## src/rtl/instr_fetch_unit.sv

```systemverilog
// Instruction fetch stage: owns the PC, reads instruction memory and presents one
// fetched instruction at a time in the IF/ID register, halting on an illegal PC.
module instr_fetch_unit #(
   parameter int                    DATA_WIDTH = 32,
   parameter logic [DATA_WIDTH-1:0] RESET_PC   = 32'h0040_0000,
   parameter int                    ROM_WORDS  = 1024
) (
   input  logic                  clk,
   input  logic                  rst_n,
   output logic [DATA_WIDTH-1:0] imem_addr,
   input  logic [DATA_WIDTH-1:0] imem_rd,
   input  logic                  stall,
   input  logic                  redirect_valid,
   input  logic [DATA_WIDTH-1:0] redirect_pc,
   input  logic                  id_ready,
   output logic                  if_valid,
   output logic [DATA_WIDTH-1:0] if_instr,
   output logic [DATA_WIDTH-1:0] if_pc,
   output logic [DATA_WIDTH-1:0] if_pc_plus4,
   output logic                  fetch_fault,
   output logic [31:0]           fetch_count,
   output logic [1:0]            o_dbg_state
);

   typedef enum logic [1:0] {
      S_IDLE  = 2'd0,
      S_FETCH = 2'd1,
      S_HALT  = 2'd2
   } state_t;

   // Wide enough that RESET_PC + 4*ROM_WORDS never truncates.
   localparam int            XW      = DATA_WIDTH + 34;
   localparam logic [XW-1:0] BASE_X  = XW'(RESET_PC);
   localparam logic [XW-1:0] LIMIT_X = BASE_X + (XW'(ROM_WORDS) << 2);

   state_t                r_state;
   logic [DATA_WIDTH-1:0] r_pc;
   logic [DATA_WIDTH-1:0] r_instr;
   logic [DATA_WIDTH-1:0] r_if_pc;
   logic [DATA_WIDTH-1:0] r_if_pc4;
   logic                  r_valid;
   logic                  r_fault;
   logic [31:0]           r_count;

   logic w_legal;
   logic w_advance;
   logic w_handover;

   // Handshake: an IF/ID entry is handed to decode on every edge where
   // if_valid && id_ready and no redirect flushes it; each entry goes over once.
   assign w_legal    = (r_pc[1:0] == 2'b00) && (XW'(r_pc) >= BASE_X) && (XW'(r_pc) < LIMIT_X);
   assign w_advance  = !stall && (!r_valid || id_ready);
   assign w_handover = r_valid && id_ready && !redirect_valid;

   always_ff @(posedge clk) begin
      if (!rst_n) begin
         r_state  <= S_IDLE;
         r_pc     <= RESET_PC;
         r_instr  <= '0;
         r_if_pc  <= '0;
         r_if_pc4 <= '0;
         r_valid  <= 1'b0;
         r_fault  <= 1'b0;
         r_count  <= '0;
      end else begin
         if (w_handover) begin
            r_count <= r_count + 32'd1;
         end
         case (r_state)
            S_IDLE: begin
               r_state <= S_FETCH;
            end
            S_FETCH: begin
               if (redirect_valid) begin
                  r_pc    <= redirect_pc;
                  r_valid <= 1'b0;
               end else if (!w_legal) begin
                  r_state <= S_HALT;
                  r_fault <= 1'b1;
                  r_valid <= 1'b0;
               end else if (w_advance) begin
                  r_instr  <= imem_rd;
                  r_if_pc  <= r_pc;
                  r_if_pc4 <= r_pc + DATA_WIDTH'(4);
                  r_pc     <= r_pc + DATA_WIDTH'(4);
                  r_valid  <= 1'b1;
               end else if (r_valid && id_ready) begin
                  // Only reachable under stall: the entry was consumed, so drop
                  // valid while keeping the frozen payload.
                  r_valid <= 1'b0;
               end
            end
            S_HALT: begin
               if (redirect_valid) begin
                  r_state <= S_FETCH;
                  r_fault <= 1'b0;
                  r_pc    <= redirect_pc;
                  r_valid <= 1'b0;
               end
            end
            default: begin
               r_state <= S_IDLE;
               r_fault <= 1'b0;
               r_valid <= 1'b0;
            end
         endcase
      end
   end

   assign imem_addr   = r_pc;
   assign if_valid    = r_valid;
   assign if_instr    = r_instr;
   assign if_pc       = r_if_pc;
   assign if_pc_plus4 = r_if_pc4;
   assign fetch_fault = r_fault;
   assign fetch_count = r_count;
   assign o_dbg_state = r_state;

endmodule

```

## config.mk

```make
export PLATFORM = ihp-sg13g2
export DESIGN_NAME = instr_fetch_unit
export DESIGN_NICKNAME = d
export VERILOG_FILES = /design/src/rtl/instr_fetch_unit.sv
export SDC_FILE = /design/constraint.sdc
export NUM_CORES = 1
export LEC_CHECK = 0
export CORE_ASPECT_RATIO = 0.75
export CORE_MARGIN = 25
export CORE_UTILIZATION = 30
export DETAILED_ROUTE_END_ITERATION = 6
export DONT_BUFFER_PORTS = 1
export SLEW_MARGIN = 20
export SYNTH_ARGS = -nofsm -noshare
export SYNTH_HDL_FRONTEND = slang
export SYNTH_SLANG_ARGS = --single-unit
```

## constraint.sdc

```tcl
create_clock -name clk -period 2.1 [get_ports clk]
set_input_delay 0.315 -clock clk [delete_from_list [all_inputs] [get_ports clk]]
set_output_delay 0.315 -clock clk [all_outputs]
set_load 0.01 [all_outputs]
```

==> flow_summary.html, run 1 <==
<table>
<tr><th>Metric</th><th>Value</th></tr>
<tr><th colspan="2">Timing</th></tr>
<tr><td>Unrepaired setup endpoints after global routing</td><td>no</td></tr>
<tr><td>Total negative setup slack</td><td>0 ns</td></tr>
<tr><td>Slew @ Worst Pin</td><td>about 0.44 ns</td></tr>
<tr><td>Max-slew violation total from the final report</td><td>0</td></tr>
<tr><td>Max Clock Skew</td><td>roughly 0.0053 ns</td></tr>
<tr><td>Share of the clock period used by the worst path after layout</td><td>between 80% and 90%</td></tr>
<tr><td>Maximum achievable frequency</td><td>0.5495 GHz</td></tr>
<tr><td>Number of max-fanout violations in the final report</td><td>1</td></tr>
<tr><td>Total setup violations reported at the end of the flow</td><td>0</td></tr>
<tr><td>Endpoints failing hold</td><td>0</td></tr>
<tr><td>Worst slew margin relative to its limit</td><td>around 82%</td></tr>
<tr><td>Period minus WS final</td><td>about 1.8 ns</td></tr>
<tr><th colspan="2">Logic synthesis</th></tr>
<tr><td>Top post-synthesis cells by area</td><td>sg13g2_dfrbpq_1, sg13g2_a21oi_1, sg13g2_nand2_1, sg13g2_and2_1, sg13g2_nand2b_1</td></tr>
<tr><td>Register bit count reported by yosys</td><td>around 160</td></tr>
<tr><td>Synthesis warning total</td><td>1</td></tr>
<tr><td>Top cell type by total area after synthesis</td><td>sg13g2_dfrbpq_1</td></tr>
<tr><td>Area share of the largest cell type after synthesis</td><td>around three fifths</td></tr>
<tr><td>Most frequent cell after synthesis</td><td>sg13g2_dfrbpq_1</td></tr>
<tr><td>Most instantiated flip-flop cell in the synthesis netlist</td><td>sg13g2_dfrbpq_1</td></tr>
<tr><td>Top post-synthesis cells by count</td><td>sg13g2_dfrbpq_1, sg13g2_nand2_1, sg13g2_a21oi_1</td></tr>
<tr><td>Synth Cell Area</td><td>roughly 13000 um2</td></tr>
<tr><td>Synthesized area per cell</td><td>18.23 um2</td></tr>
<tr><td>Count of different cell masters after synthesis</td><td>33</td></tr>
<tr><td>Gate count of the mapped netlist</td><td>about 740</td></tr>
<tr><td>Share of synthesized area occupied by flip-flops and latches</td><td>about 60%</td></tr>
<tr><th colspan="2">Setup path</th></tr>
<tr><td>Launch instance of the worst register-to-register path</td><td>imem_addr[4]$_SDFFE_PN0P_</td></tr>
<tr><td>Worst Path Buf+Inv</td><td>0</td></tr>
<tr><td>Critical path launch point</td><td>imem_addr[4]$_SDFFE_PN0P_</td></tr>
<tr><td>Worst-path fanout max</td><td>7</td></tr>
<tr><td>Cell with the largest stage delay on the worst path</td><td>sg13g2_or4_1</td></tr>
<tr><td>Critical Setup Path Class</td><td>reg2reg</td></tr>
<tr><td>Family with the most delay on the worst path</td><td>simple AND/OR/NAND/NOR gates</td></tr>
<tr><td>CP cell instances</td><td>and4_1, nand4_1, or4_1, nor4_2, a21oi_1, o21ai_1</td></tr>
<tr><td>Critical path capture point type</td><td>register</td></tr>
<tr><td>CP arrival</td><td>between 2 and 2.5 ns</td></tr>
<tr><td>Max incr delay on CP</td><td>roughly 0.37 ns</td></tr>
<tr><td>Req. time, crit path</td><td>approximately 2.3 ns</td></tr>
<tr><td>Crit path launch type</td><td>register</td></tr>
<tr><th colspan="2">Global route</th></tr>
<tr><td>Vias in the first global route</td><td>between 5000 and 6000</td></tr>
<tr><td>Initial antenna violation count</td><td>0</td></tr>
<tr><td>Largest net degree at the start of global routing</td><td>20</td></tr>
<tr><td>GR Overflow Total</td><td>0</td></tr>
<tr><td>Total global-route track usage</td><td>6.156%</td></tr>
<tr><td>First-pass GRT wire length</td><td>46090 um</td></tr>
<tr><th colspan="2">Route</th></tr>
<tr><td>Sum of Metal4 wire segment lengths after detailed routing</td><td>between 300 and 400 um</td></tr>
<tr><td>Routed len/inst</td><td>33.39 um</td></tr>
<tr><td>Detailed Route Iter0 Violations</td><td>about 240</td></tr>
<tr><td>Total routed wire length on the Metal2 layer</td><td>between 15000 and 20000 um</td></tr>
<tr><td>Drt pass-1 iters</td><td>4</td></tr>
<tr><td>Antenna Nets Post-Route</td><td>0</td></tr>
<tr><td>Total DRC errors in the routed layout</td><td>0</td></tr>
<tr><td>Total via count in the routed design</td><td>roughly 5300</td></tr>
<tr><td>Routed length on Metal3</td><td>between 15000 and 20000 um</td></tr>
<tr><td>Via density per instance</td><td>between 5 and 6</td></tr>
<tr><td>Detailed-route wire length</td><td>between 30000 and 40000 um</td></tr>
<tr><th colspan="2">Layout</th></tr>
<tr><td>Fraction of final layout cells sized beyond drive strength 1</td><td>under 10%</td></tr>
<tr><td>Combined area of the multi-input logic cells</td><td>roughly 4700 um2</td></tr>
<tr><td>Antenna Cells</td><td>0</td></tr>
<tr><td>Register area</td><td>between 7000 and 8000 um2</td></tr>
<tr><td>Final std cell area, no fill</td><td>approximately 16000 um2</td></tr>
<tr><td>Post-layout instance count excluding filler cells</td><td>between 900 and 1000</td></tr>
<tr><td>FILL cells</td><td>between 2000 and 3000</td></tr>
<tr><td>Synthesis-to-layout area growth</td><td>18.33%</td></tr>
<tr><td>Fin nets</td><td>roughly 1000</td></tr>
<tr><th colspan="2">Placement</th></tr>
<tr><td>Gpl congestion</td><td>0.5817</td></tr>
<tr><td>Total of buffers placed on input and output ports</td><td>0</td></tr>
<tr><td>Cell total after placement</td><td>between 900 and 1000</td></tr>
<tr><td>DPL Wire Length</td><td>approximately 26000 um</td></tr>
<tr><td>Instance area after placement</td><td>14370 um2</td></tr>
<tr><th colspan="2">Floorplanning</th></tr>
<tr><td>Die ar.</td><td>68740 um2</td></tr>
<tr><td>Area of the placeable core</td><td>44240 um2</td></tr>
<tr><td>Vertical extent of the die</td><td>between 200 and 250 um</td></tr>
<tr><td>Inserted tap cell count</td><td>0</td></tr>
<tr><td>Starting Density</td><td>between 30% and 40%</td></tr>
<tr><td>Count of boundary I/O pins</td><td>roughly 230</td></tr>
<tr><td>Placement row count</td><td>48</td></tr>
<tr><td>Chip width</td><td>between 200 and 300 um</td></tr>
<tr><th colspan="2">Hold path</th></tr>
<tr><td>Min-delay worst type</td><td>in2reg</td></tr>
<tr><td>Worst hold path startpoint</td><td>rst_n</td></tr>
<tr><th colspan="2">Clocking</th></tr>
<tr><td>CTS sink count</td><td>162</td></tr>
<tr><td>Clock tree root buffer cell</td><td>sg13g2_buf_8</td></tr>
<tr><td>Buffers from clock root to sink, at most</td><td>3</td></tr>
<tr><td>Clock insertion delay at the later pin of the skew report</td><td>between 0.3 and 0.4 ns</td></tr>
<tr><td>Deepest level of the CTS H-tree</td><td>5</td></tr>
<tr><td>Register clock-pin slew on the reported worst setup and hold paths</td><td>approximately 0.03 ns</td></tr>
<tr><td>Clock tree from TritonCTS</td><td>built</td></tr>
<tr><td>Post-CTS Setup Inserts</td><td>0</td></tr>
<tr><td>TritonCTS Buffers</td><td>49</td></tr>
<tr><th colspan="2">Run</th></tr>
<tr><td>Max Cap Violations</td><td>0</td></tr>
<tr><th colspan="2">Outcome</th></tr>
<tr><td>Failing checks</td><td>max-fanout violations</td></tr>
<tr><td>Run status</td><td>finished, violations left</td></tr>
<tr><th colspan="2">Pwr</th></tr>
<tr><td>Power Total</td><td>8.004 mW</td></tr>
<tr><td>Highest ir drop seen on vdd</td><td>approximately 5000 uV</td></tr>
<tr><td>Power density normalized to cell area</td><td>502.8 nW/um2</td></tr>
<tr><td>Pleak</td><td>~1800 nW</td></tr>
</table>
path summary, 6_finish.rpt:
check,endpoint,slack (ns),cells after the start
worst max-delay path,imem_addr[26]$_SDFFE_PN0P_,0.28,6
worst min register to register,if_pc_plus4[17]$_SDFFE_PN0P_,0.31,1
worst max register to register,imem_addr[26]$_SDFFE_PN0P_,0.28,6
worst min-delay path,fetch_count[6]$_SDFFE_PN0P_,0.04,1
what timing repair did:
action | 4_1_cts | 5_1_grt
gates resized for setup | 0 | 0
hold buffers | 1 | 1
hold endpoints to repair | 1 | 1
flip-flops by register name (all words and copies together) (netlist names):
| register | flops |
|---|---|
| imem_addr | 32 |
| if_pc | 32 |
| if_valid | 1 |
| fetch_fault | 1 |
| if_instr | 32 |
| fetch_count | 32 |
| o_dbg_state | 2 |
| if_pc_plus4 | 30 |
report_power, final:
part,total (mW),internal (mW),switching [mW]
Combinational,0.358,0.123,0.235
Clock,3.28,2.26,1.02
Sequential,4.37,4.29,0.0816
area by class of cell:
| class | instances | area share [%] |
|---|---|---|
| clock inverter | 2 | 0.06838 |
| sequential | 162 | 49.85 |
| timing repair buffer | 64 | 3.237 |
| clock buffer | 49 | 9.448 |
| inverter | 15 | 0.5243 |
| tie | 162 | 7.385 |
| multi-input combinational | 502 | 29.48 |
metrics by stage:
| stage | hold WS, ns | worst slack (ns) | util (%) |
|---|---|---|---|
| after floorplan | 0.2811 | 0.6984 | - |
| after global placement | 0.3091 | 0.3206 | 32.48 |
| after detailed placement | 0.3088 | 0.2750 | 32.48 |
| after CTS | 0.004679 | 0.2660 | 35.95 |
| after global routing | 0.01793 | 0.1088 | 35.98 |
| final | 0.04287 | 0.2800 | 35.98 |
per-layer routing:
layer   track usage (%)  up-vias  share of wire [%]
Metal2            13.20     2396                 47
Metal4          0.05612        0                1.1
Metal5                0        -                  0
Metal3            11.48       60                 52
Metal1                -     2850                  -
cell families (layout without fill, tap and decap cells):
group | count (synthesis) | in the layout | share of synthesized area, %
other cells | 1 | 162 | 0.05395
flops | 162 | 162 | 58.99
simple gates | 335 | 335 | 21.73
xor+xnor | 42 | 42 | 4.531
buf+inv | 73 | 130 | 6.069
compound gates | 125 | 125 | 8.630
placed cells by master (no fill, tap or decap), types with 16 or more instances in the layout:
master,count
sg13g2_buf_16,16
sg13g2_o21ai_1,26
sg13g2_and2_1,54
sg13g2_buf_8,34
sg13g2_xnor2_1,22
sg13g2_dfrbpq_1,162
sg13g2_nor2_1,48
sg13g2_tiehi,162
sg13g2_inv_1,16
sg13g2_a21oi_1,90
sg13g2_nand2b_1,48
sg13g2_nor3_1,19
sg13g2_nand2_1,91
sg13g2_nand3_1,30
sg13g2_xor2_1,20
sg13g2_buf_1,55
Power figures use the tool's default switching activity.
==> inputs of run 2 (changes only) <==
==> constraint.sdc (replaced) <==
create_clock -name clk -period 1.97 [get_ports clk]
set_input_delay 0.2955 -clock clk [delete_from_list [all_inputs] [get_ports clk]]
set_output_delay 0.2955 -clock clk [all_outputs]
set_load 0.005 [all_outputs]
==> run 2 against run 1 <==
The run still ends with max-fanout violations unresolved. Via count up 0.57%. Final cell count up 0.84%. Power up 7.0%. Register-to-register slack worse by 0.11 ns. Worst setup slack worse by 0.11 ns. Clock skew up 0.0038 ns. Flip-flop and latch count unchanged. Largest power group unchanged. Final area up 0.70%. Fmax up 1.2%. Worst hold slack worse by 0.034 ns. Clock power up 7.6%.
==> flow_summary.html, run 2 (same netlist as run 1, synthesis figures left out) <==
<table>
<tr><th>Metric</th><th>Value</th></tr>
<tr><th colspan="2">Setup path</th></tr>
<tr><td>Crit path launch type</td><td>register</td></tr>
<tr><td>Max incr delay on CP</td><td>0.29 ns (-0.08 ns)</td></tr>
<tr><td>CP arrival</td><td>2.04 ns (about the same)</td></tr>
<tr><td>Req. time, crit path</td><td>2.21 ns (-0.12 ns)</td></tr>
<tr><td>Cell with the largest stage delay on the worst path</td><td>sg13g2_nor4_1</td></tr>
<tr><td>Minimum setup slack among reg-to-reg paths</td><td>0.17 ns (-0.11 ns)</td></tr>
<tr><td>Critical Setup Path Class</td><td>reg2reg</td></tr>
<tr><td>CP cell instances</td><td>nor4_1, nand3b_1, nor3_2, and2_1, buf_8, buf_2, buf_1, buf_1, nand2_1, a21oi_1</td></tr>
<tr><td>Worst-path fanout max</td><td>8 (+1)</td></tr>
<tr><td>Critical path capture point type</td><td>register</td></tr>
<tr><td>Dominant cell type by count on the critical path</td><td>sg13g2_buf_1</td></tr>
<tr><th colspan="2">Floorplanning</th></tr>
<tr><td>Area of the placeable core</td><td>44240 um2 (unchanged)</td></tr>
<tr><td>Placement row count</td><td>48 (unchanged)</td></tr>
<tr><td>Vertical extent of the die</td><td>233.4 um (unchanged)</td></tr>
<tr><td>Inserted tap cell count</td><td>0 (unchanged)</td></tr>
<tr><td>Chip width</td><td>294.5 um (unchanged)</td></tr>
<tr><td>Die ar.</td><td>68740 um2 (unchanged)</td></tr>
<tr><td>Count of boundary I/O pins</td><td>233 (unchanged)</td></tr>
<tr><td>Starting Density</td><td>30.41% (unchanged)</td></tr>
<tr><th colspan="2">Pwr</th></tr>
<tr><td>Net switching component of the power</td><td>1.450 mW (+8.7%)</td></tr>
<tr><td>Combinational fraction of design power</td><td>4.6% (about the same)</td></tr>
<tr><td>Power Total</td><td>8.564 mW (+7.0%)</td></tr>
<tr><td>Total internal power</td><td>7.112 mW (+6.7%)</td></tr>
<tr><td>Pleak</td><td>1839 nW (-0.36%)</td></tr>
<tr><td>Sequential group share of total power</td><td>54.2% (-0.4 points)</td></tr>
<tr><td>Clock network fraction of total power</td><td>41.2% (+0.2 points)</td></tr>
<tr><td>Switching portion of total power</td><td>16.93% (+0.26 points)</td></tr>
<tr><td>Highest ir drop seen on vdd</td><td>6865 uV (+34%)</td></tr>
<tr><td>Power density normalized to cell area</td><td>534.3 nW/um2 (+6.3%)</td></tr>
<tr><th colspan="2">Route</th></tr>
<tr><td>Sum of Metal4 wire segment lengths after detailed routing</td><td>109 um (-68%)</td></tr>
<tr><td>Routed len/inst</td><td>33.83 um (+1.3%)</td></tr>
<tr><td>Routed length on Metal3</td><td>16960 um (+2.3%)</td></tr>
<tr><td>Top Metal Used</td><td>Metal4</td></tr>
<tr><td>Detailed Route Iter0 Violations</td><td>307 (+29%)</td></tr>
<tr><td>Antenna Nets Post-Route</td><td>0 (unchanged)</td></tr>
<tr><td>Drt pass-1 iters</td><td>4 (unchanged)</td></tr>
<tr><td>Total DRC errors in the routed layout</td><td>0 (unchanged)</td></tr>
<tr><td>Detailed-route wire length</td><td>32610 um (+2.2%)</td></tr>
<tr><td>Via density per instance</td><td>5.535 (-0.27%)</td></tr>
<tr><td>Total routed wire length on the Metal2 layer</td><td>15540 um (+3.6%)</td></tr>
<tr><td>Total via count in the routed design</td><td>5336 (+0.57%)</td></tr>
<tr><th colspan="2">Global route</th></tr>
<tr><td>Largest net degree at the start of global routing</td><td>20 (unchanged)</td></tr>
<tr><td>GR Overflow Total</td><td>0 (unchanged)</td></tr>
<tr><td>Initial antenna violation count</td><td>0 (unchanged)</td></tr>
<tr><td>Vias in the first global route</td><td>5622 (+1.5%)</td></tr>
<tr><td>Total global-route track usage</td><td>6.220% (+0.064 points)</td></tr>
<tr><td>First-pass GRT wire length</td><td>46340 um (+0.53%)</td></tr>
<tr><th colspan="2">Timing</th></tr>
<tr><td>Share of the clock period used by the worst path after layout</td><td>91.31% (+4.6 points)</td></tr>
<tr><td>Number of max-fanout violations in the final report</td><td>1 (unchanged)</td></tr>
<tr><td>Total negative setup slack</td><td>0 ns (unchanged)</td></tr>
<tr><td>Maximum achievable frequency</td><td>0.5559 GHz (+1.2%)</td></tr>
<tr><td>Endpoints failing hold</td><td>0 (unchanged)</td></tr>
<tr><td>Max-slew violation total from the final report</td><td>0 (unchanged)</td></tr>
<tr><td>Slew @ Worst Pin</td><td>0.5149 ns (+0.07510 ns)</td></tr>
<tr><td>Unrepaired setup endpoints after global routing</td><td>no</td></tr>
<tr><td>Period minus WS final</td><td>1.799 ns (-0.02122 ns)</td></tr>
<tr><td>Total setup violations reported at the end of the flow</td><td>0 (unchanged)</td></tr>
<tr><td>Worst slew margin relative to its limit</td><td>79.46% (-3.0 points)</td></tr>
<tr><td>Max Clock Skew</td><td>0.009024 ns (+0.003760 ns)</td></tr>
<tr><th colspan="2">Outcome</th></tr>
<tr><td>Failing checks</td><td>max-fanout violations</td></tr>
<tr><td>Run status</td><td>finished, violations left</td></tr>
<tr><th colspan="2">Clocking</th></tr>
<tr><td>Clock insertion delay at the later pin of the skew report</td><td>0.38 ns (about the same)</td></tr>
<tr><td>Buffers from clock root to sink, at most</td><td>3 (unchanged)</td></tr>
<tr><td>Clock tree from TritonCTS</td><td>built</td></tr>
<tr><td>Deepest level of the CTS H-tree</td><td>5 (unchanged)</td></tr>
<tr><td>CTS sink count</td><td>162 (unchanged)</td></tr>
<tr><td>Register clock-pin slew on the reported worst setup and hold paths</td><td>0.03 ns (about the same)</td></tr>
<tr><td>Post-CTS Setup Inserts</td><td>0 (unchanged)</td></tr>
<tr><td>Clock tree root buffer cell</td><td>sg13g2_buf_8</td></tr>
<tr><td>TritonCTS Buffers</td><td>49 (unchanged)</td></tr>
<tr><th colspan="2">Layout</th></tr>
<tr><td>FILL cells</td><td>2798 (+0.18%)</td></tr>
<tr><td>Fin nets</td><td>1033 (+0.78%)</td></tr>
<tr><td>Fraction of final layout cells sized beyond drive strength 1</td><td>6.743% (+0.048 points)</td></tr>
<tr><td>Antenna Cells</td><td>0 (unchanged)</td></tr>
<tr><td>Most frequent cells in the layout</td><td>sg13g2_dfrbpq_1, sg13g2_tiehi, sg13g2_nand2_1, sg13g2_a21oi_1, sg13g2_buf_1</td></tr>
<tr><td>Combined area of the multi-input logic cells</td><td>4694 um2 (unchanged)</td></tr>
<tr><td>Synthesis-to-layout area growth</td><td>19.15%</td></tr>
<tr><td>Register area</td><td>7936 um2 (unchanged)</td></tr>
<tr><th colspan="2">Placement</th></tr>
<tr><td>Total of buffers placed on input and output ports</td><td>0 (unchanged)</td></tr>
<tr><td>Gpl congestion</td><td>0.5912 (+1.6%)</td></tr>
<tr><td>DPL Wire Length</td><td>26200 um (+0.38%)</td></tr>
<tr><th colspan="2">Run</th></tr>
<tr><td>Max Cap Violations</td><td>0 (unchanged)</td></tr>
<tr><th colspan="2">Hold path</th></tr>
<tr><td>Min-delay worst type</td><td>in2reg</td></tr>
</table>
run 2: metal layers:
| metal | global-route usage (%) | vias to the layer above |
|---|---|---|
| Metal4 | 0 | 0 |
| Metal3 | 11.71 | 30 |
| Metal2 | 13.26 | 2441 |
| Metal5 | 0 | - |
| Metal1 | - | 2865 |
run 2: metrics by stage:
stage	std cells	util (%)	instance area, um2	setup slack [ns]	hold WS [ns]
after floorplan	899	-	14620	0.5928	0.2625
after detailed placement	907	32.59	14420	0.1914	0.2907
after global placement	906	32.57	14410	0.2754	0.2914
final	964	36.23	16030	0.1712	0.009263
after global routing	964	36.23	16030	0.04048	0.001555
after CTS	960	36.09	15960	0.1746	0.004011
run 2: final timing paths:
path / startpoint / to / cells past startpoint
setup / recovery: imem_addr[15]$_SDFFE_PN0P_ / if_instr[10]$_SDFFE_PN0P_ / 10
hold / removal: rst_n / fetch_count[2]$_SDFFE_PN0P_ / 1
setup reg to reg: imem_addr[15]$_SDFFE_PN0P_ / if_instr[10]$_SDFFE_PN0P_ / 10
hold reg to reg: if_pc_plus4[31]$_SDFFE_PN0P_ / if_pc_plus4[31]$_SDFFE_PN0P_ / 1
run 2: final cells by class:
cell class	count	share of cell area, %
Clock buffer	49	9.383
Clock inverter	2	0.06791
Inverter	15	0.5207
Multi-Input combinational cell	502	29.28
Sequential cell	162	49.51
Tie cell	162	7.334
Timing Repair Buffer	72	3.905
run 2: critical path, delay by kind of cell (launching register included):
family,cells,cell delay (ns)
buffers and inverters,4,0.45
and+or+nand+nor,5,0.88
AOI/OAI and AO/OA,1,0.10
DFF,1,0.22
run 2: power groups by stage:
stage	Clock [mW]	Combinational (mW)	Sequential [mW]
floorplan	0	0.326	4.64
global placement	0	0.373	4.68
CTS	3.58	0.385	4.64
finish	3.53	0.394	4.64
global route	3.74	0.448	4.65
detailed placement	0	0.380	4.68
run 2: what timing repair did:
item | in CTS | in global routing
endpoints found under the hold margin | 2 | 5
hold buffers | 2 | 4
gates resized for setup | 0 | 0
==> inputs of run 3 (changes only) <==
- CORE_UTILIZATION: 30 -> 40
==> run 3 against run 2 <==
The run still ends with max-fanout violations unresolved. Sequential power about the same. Critical path depth decreased by 2. Power decreased by 0.37%. Final area about the same. Worst setup slack improved by 0.071 ns. Largest cell class unchanged.
==> flow_summary.html, run 3 (same netlist as run 1, synthesis figures left out) <==
<table>
<tr><th>Metric</th><th>Value</th></tr>
<tr><th colspan="2">Floorplanning</th></tr>
<tr><td>Vertical extent of the die</td><td>208.8 um (-11%)</td></tr>
<tr><td>Inserted tap cell count</td><td>0 (unchanged)</td></tr>
<tr><td>Starting Density</td><td>41.10% (+11 points)</td></tr>
<tr><td>Chip width</td><td>261.8 um (-11%)</td></tr>
<tr><td>Count of boundary I/O pins</td><td>233 (unchanged)</td></tr>
<tr><td>Area of the placeable core</td><td>32730 um2 (-26%)</td></tr>
<tr><td>Die ar.</td><td>54660 um2 (-20%)</td></tr>
<tr><td>Placement row count</td><td>41 (-15%)</td></tr>
<tr><th colspan="2">Hold path</th></tr>
<tr><td>Min-delay worst type</td><td>in2reg</td></tr>
<tr><td>Hold path cells</td><td>2 (+1)</td></tr>
<tr><th colspan="2">Global route</th></tr>
<tr><td>Initial antenna violation count</td><td>0 (unchanged)</td></tr>
<tr><td>GR Overflow Total</td><td>0 (unchanged)</td></tr>
<tr><td>First-pass GRT wire length</td><td>43930 um (-5.2%)</td></tr>
<tr><td>Vias in the first global route</td><td>5492 (-2.3%)</td></tr>
<tr><td>Largest net degree at the start of global routing</td><td>20 (unchanged)</td></tr>
<tr><td>Total global-route track usage</td><td>7.267% (+1.0 points)</td></tr>
<tr><th colspan="2">Timing</th></tr>
<tr><td>Crit path setup slack, layout</td><td>0.2422 ns (+0.07098 ns)</td></tr>
<tr><td>Worst hold margin</td><td>0.01745 ns (+0.008185 ns)</td></tr>
<tr><td>Worst slew margin relative to its limit</td><td>83.11% (+3.6 points)</td></tr>
<tr><td>Period minus WS final</td><td>1.728 ns (-0.07098 ns)</td></tr>
<tr><td>Share of the clock period used by the worst path after layout</td><td>87.70% (-3.6 points)</td></tr>
<tr><td>Number of max-fanout violations in the final report</td><td>1 (unchanged)</td></tr>
<tr><td>Endpoints failing hold</td><td>0 (unchanged)</td></tr>
<tr><td>Slew @ Worst Pin</td><td>0.4235 ns (-0.09147 ns)</td></tr>
<tr><td>Unrepaired setup endpoints after global routing</td><td>no</td></tr>
<tr><td>Total setup violations reported at the end of the flow</td><td>0 (unchanged)</td></tr>
<tr><td>Max-slew violation total from the final report</td><td>0 (unchanged)</td></tr>
<tr><td>Total negative setup slack</td><td>0 ns (unchanged)</td></tr>
<tr><td>Maximum achievable frequency</td><td>0.5788 GHz (+4.1%)</td></tr>
<tr><td>Max Clock Skew</td><td>0.005722 ns (-0.003302 ns)</td></tr>
<tr><th colspan="2">Clocking</th></tr>
<tr><td>Clock tree from TritonCTS</td><td>built</td></tr>
<tr><td>Register clock-pin slew on the reported worst setup and hold paths</td><td>0.03 ns (about the same)</td></tr>
<tr><td>Post-CTS Setup Inserts</td><td>0 (unchanged)</td></tr>
<tr><td>CTS sink count</td><td>162 (unchanged)</td></tr>
<tr><td>Deepest level of the CTS H-tree</td><td>5 (unchanged)</td></tr>
<tr><td>Hold buffer count at cts</td><td>2 (unchanged)</td></tr>
<tr><td>Clock tree root buffer cell</td><td>sg13g2_buf_8</td></tr>
<tr><td>TritonCTS Buffers</td><td>49 (unchanged)</td></tr>
<tr><td>Clock insertion delay at the later pin of the skew report</td><td>0.37 ns (about the same)</td></tr>
<tr><td>Buffers from clock root to sink, at most</td><td>3 (unchanged)</td></tr>
<tr><td>Number of instances resized during post-cts repair</td><td>0 (unchanged)</td></tr>
<tr><th colspan="2">Placement</th></tr>
<tr><td>Gpl congestion</td><td>0.5821 (-1.5%)</td></tr>
<tr><td>DPL Wire Length</td><td>24450 um (-6.7%)</td></tr>
<tr><td>Cell total after placement</td><td>905 (-0.22%)</td></tr>
<tr><td>Total of buffers placed on input and output ports</td><td>0 (unchanged)</td></tr>
<tr><td>Worst setup slack after placement</td><td>0.2692 ns (+0.07775 ns)</td></tr>
<tr><th colspan="2">Layout</th></tr>
<tr><td>Fin nets</td><td>1031 (-0.19%)</td></tr>
<tr><td>Synthesis-to-layout area growth</td><td>19.06% (about the same)</td></tr>
<tr><td>Post-layout instance count excluding filler cells</td><td>962 (-0.21%)</td></tr>
<tr><td>FILL cells</td><td>1868 (-33%)</td></tr>
<tr><td>Most frequent cells in the layout</td><td>sg13g2_dfrbpq_1, sg13g2_tiehi, sg13g2_nand2_1, sg13g2_a21oi_1, sg13g2_and2_1</td></tr>
<tr><td>Antenna Cells</td><td>0 (unchanged)</td></tr>
<tr><td>Fraction of final layout cells sized beyond drive strength 1</td><td>7.173% (+0.43 points)</td></tr>
<tr><th colspan="2">Route</th></tr>
<tr><td>Detailed-route wire length</td><td>30390 um (-6.8%)</td></tr>
<tr><td>Total via count in the routed design</td><td>5264 (-1.3%)</td></tr>
<tr><td>Via density per instance</td><td>5.472 (-1.1%)</td></tr>
<tr><td>Routed len/inst</td><td>31.59 um (-6.6%)</td></tr>
<tr><td>Antenna Nets Post-Route</td><td>0 (unchanged)</td></tr>
<tr><td>Drt pass-1 iters</td><td>4 (unchanged)</td></tr>
<tr><td>Total DRC errors in the routed layout</td><td>0 (unchanged)</td></tr>
<tr><td>Detailed Route Iter0 Violations</td><td>228 (-26%)</td></tr>
<tr><th colspan="2">Outcome</th></tr>
<tr><td>Run status</td><td>finished, violations left</td></tr>
<tr><td>Failing checks</td><td>max-fanout violations</td></tr>
<tr><th colspan="2">Setup path</th></tr>
<tr><td>Crit path launch type</td><td>register</td></tr>
<tr><td>Critical path capture point type</td><td>register</td></tr>
<tr><td>Req. time, crit path</td><td>2.21 ns (about the same)</td></tr>
<tr><td>Worst-path fanout max</td><td>8 (unchanged)</td></tr>
<tr><td>Critical Setup Path Class</td><td>reg2reg</td></tr>
<tr><td>Minimum setup slack among reg-to-reg paths</td><td>0.24 ns (+0.07 ns)</td></tr>
<tr><td>Number of cell instances on the worst register-to-register path</td><td>8 (-2)</td></tr>
<tr><td>CP arrival</td><td>1.97 ns (-0.07 ns)</td></tr>
<tr><th colspan="2">Pwr</th></tr>
<tr><td>Power density normalized to cell area</td><td>532.7 nW/um2 (-0.29%)</td></tr>
<tr><td>Pleak</td><td>1125 nW (-39%)</td></tr>
<tr><td>Power Total</td><td>8.533 mW (-0.37%)</td></tr>
<tr><td>Highest ir drop seen on vdd</td><td>5152 uV (-25%)</td></tr>
<tr><th colspan="2">Run</th></tr>
<tr><td>Max Cap Violations</td><td>0 (unchanged)</td></tr>
</table>
## run 3: cell types whose count changed in the layout (fill, tap and decap cells not counted), sizes merged
cell  before  now
buf      115  113
## run 3: critical path, stage by stage, from the launching register on
cell	delay [ns]
sg13g2_dfrbpq_1	0.23
sg13g2_nor4_1	0.29
sg13g2_nand2_1	0.12
sg13g2_nor3_2	0.14
sg13g2_buf_1	0.15
sg13g2_a21o_1	0.24
sg13g2_buf_1	0.22
sg13g2_nand3_1	0.13
sg13g2_a21oi_1	0.08
## run 3: through the flow
step	utilization, %	area (um2)
detailed placement	44.01	14400
finish	48.94	16020
CTS	48.74	15950
global route	48.94	16020
floorplan	-	14620
global placement	44.01	14400
## run 3: power breakdown
part / internal (mW) / switching [mW] / total (mW)
combinational: 0.134 / 0.245 / 0.379
clock: 2.41 / 1.10 / 3.51
sequential: 4.57 / 0.0725 / 4.64
total: 7.11 / 1.42 / 8.53
## run 3: layout make-up
cell class                 instances  area [um2]  area share (%)
sequential                       162        7936           49.55
multi-input combinational        502        4694           29.30
clock buffer                      49        1504           9.391
tie                              162        1176           7.340
timing repair buffer              70       613.3           3.829
inverter                          15       83.46          0.5211
clock inverter                     2       10.89         0.06797
## run 3: worst paths after layout
path	end	from
worst min register to register	if_pc_plus4[27]$_SDFFE_PN0P_	if_pc_plus4[27]$_SDFFE_PN0P_
worst max-delay path	imem_addr[15]$_SDFFE_PN0P_	imem_addr[23]$_SDFFE_PN0P_
worst min-delay path	if_pc[22]$_SDFFE_PN0P_	rst_n
worst max register to register	imem_addr[15]$_SDFFE_PN0P_	imem_addr[23]$_SDFFE_PN0P_
## run 3: metal layers
metal	GRT usage [%]	vias to the layer above	part of all wire, %	wire length, um
Metal5	0	-	0	0
Metal4	0	0	0.46	139
Metal3	13.29	16	51	15450
Metal2	15.98	2401	49	14800
Metal1	-	2847	-	-
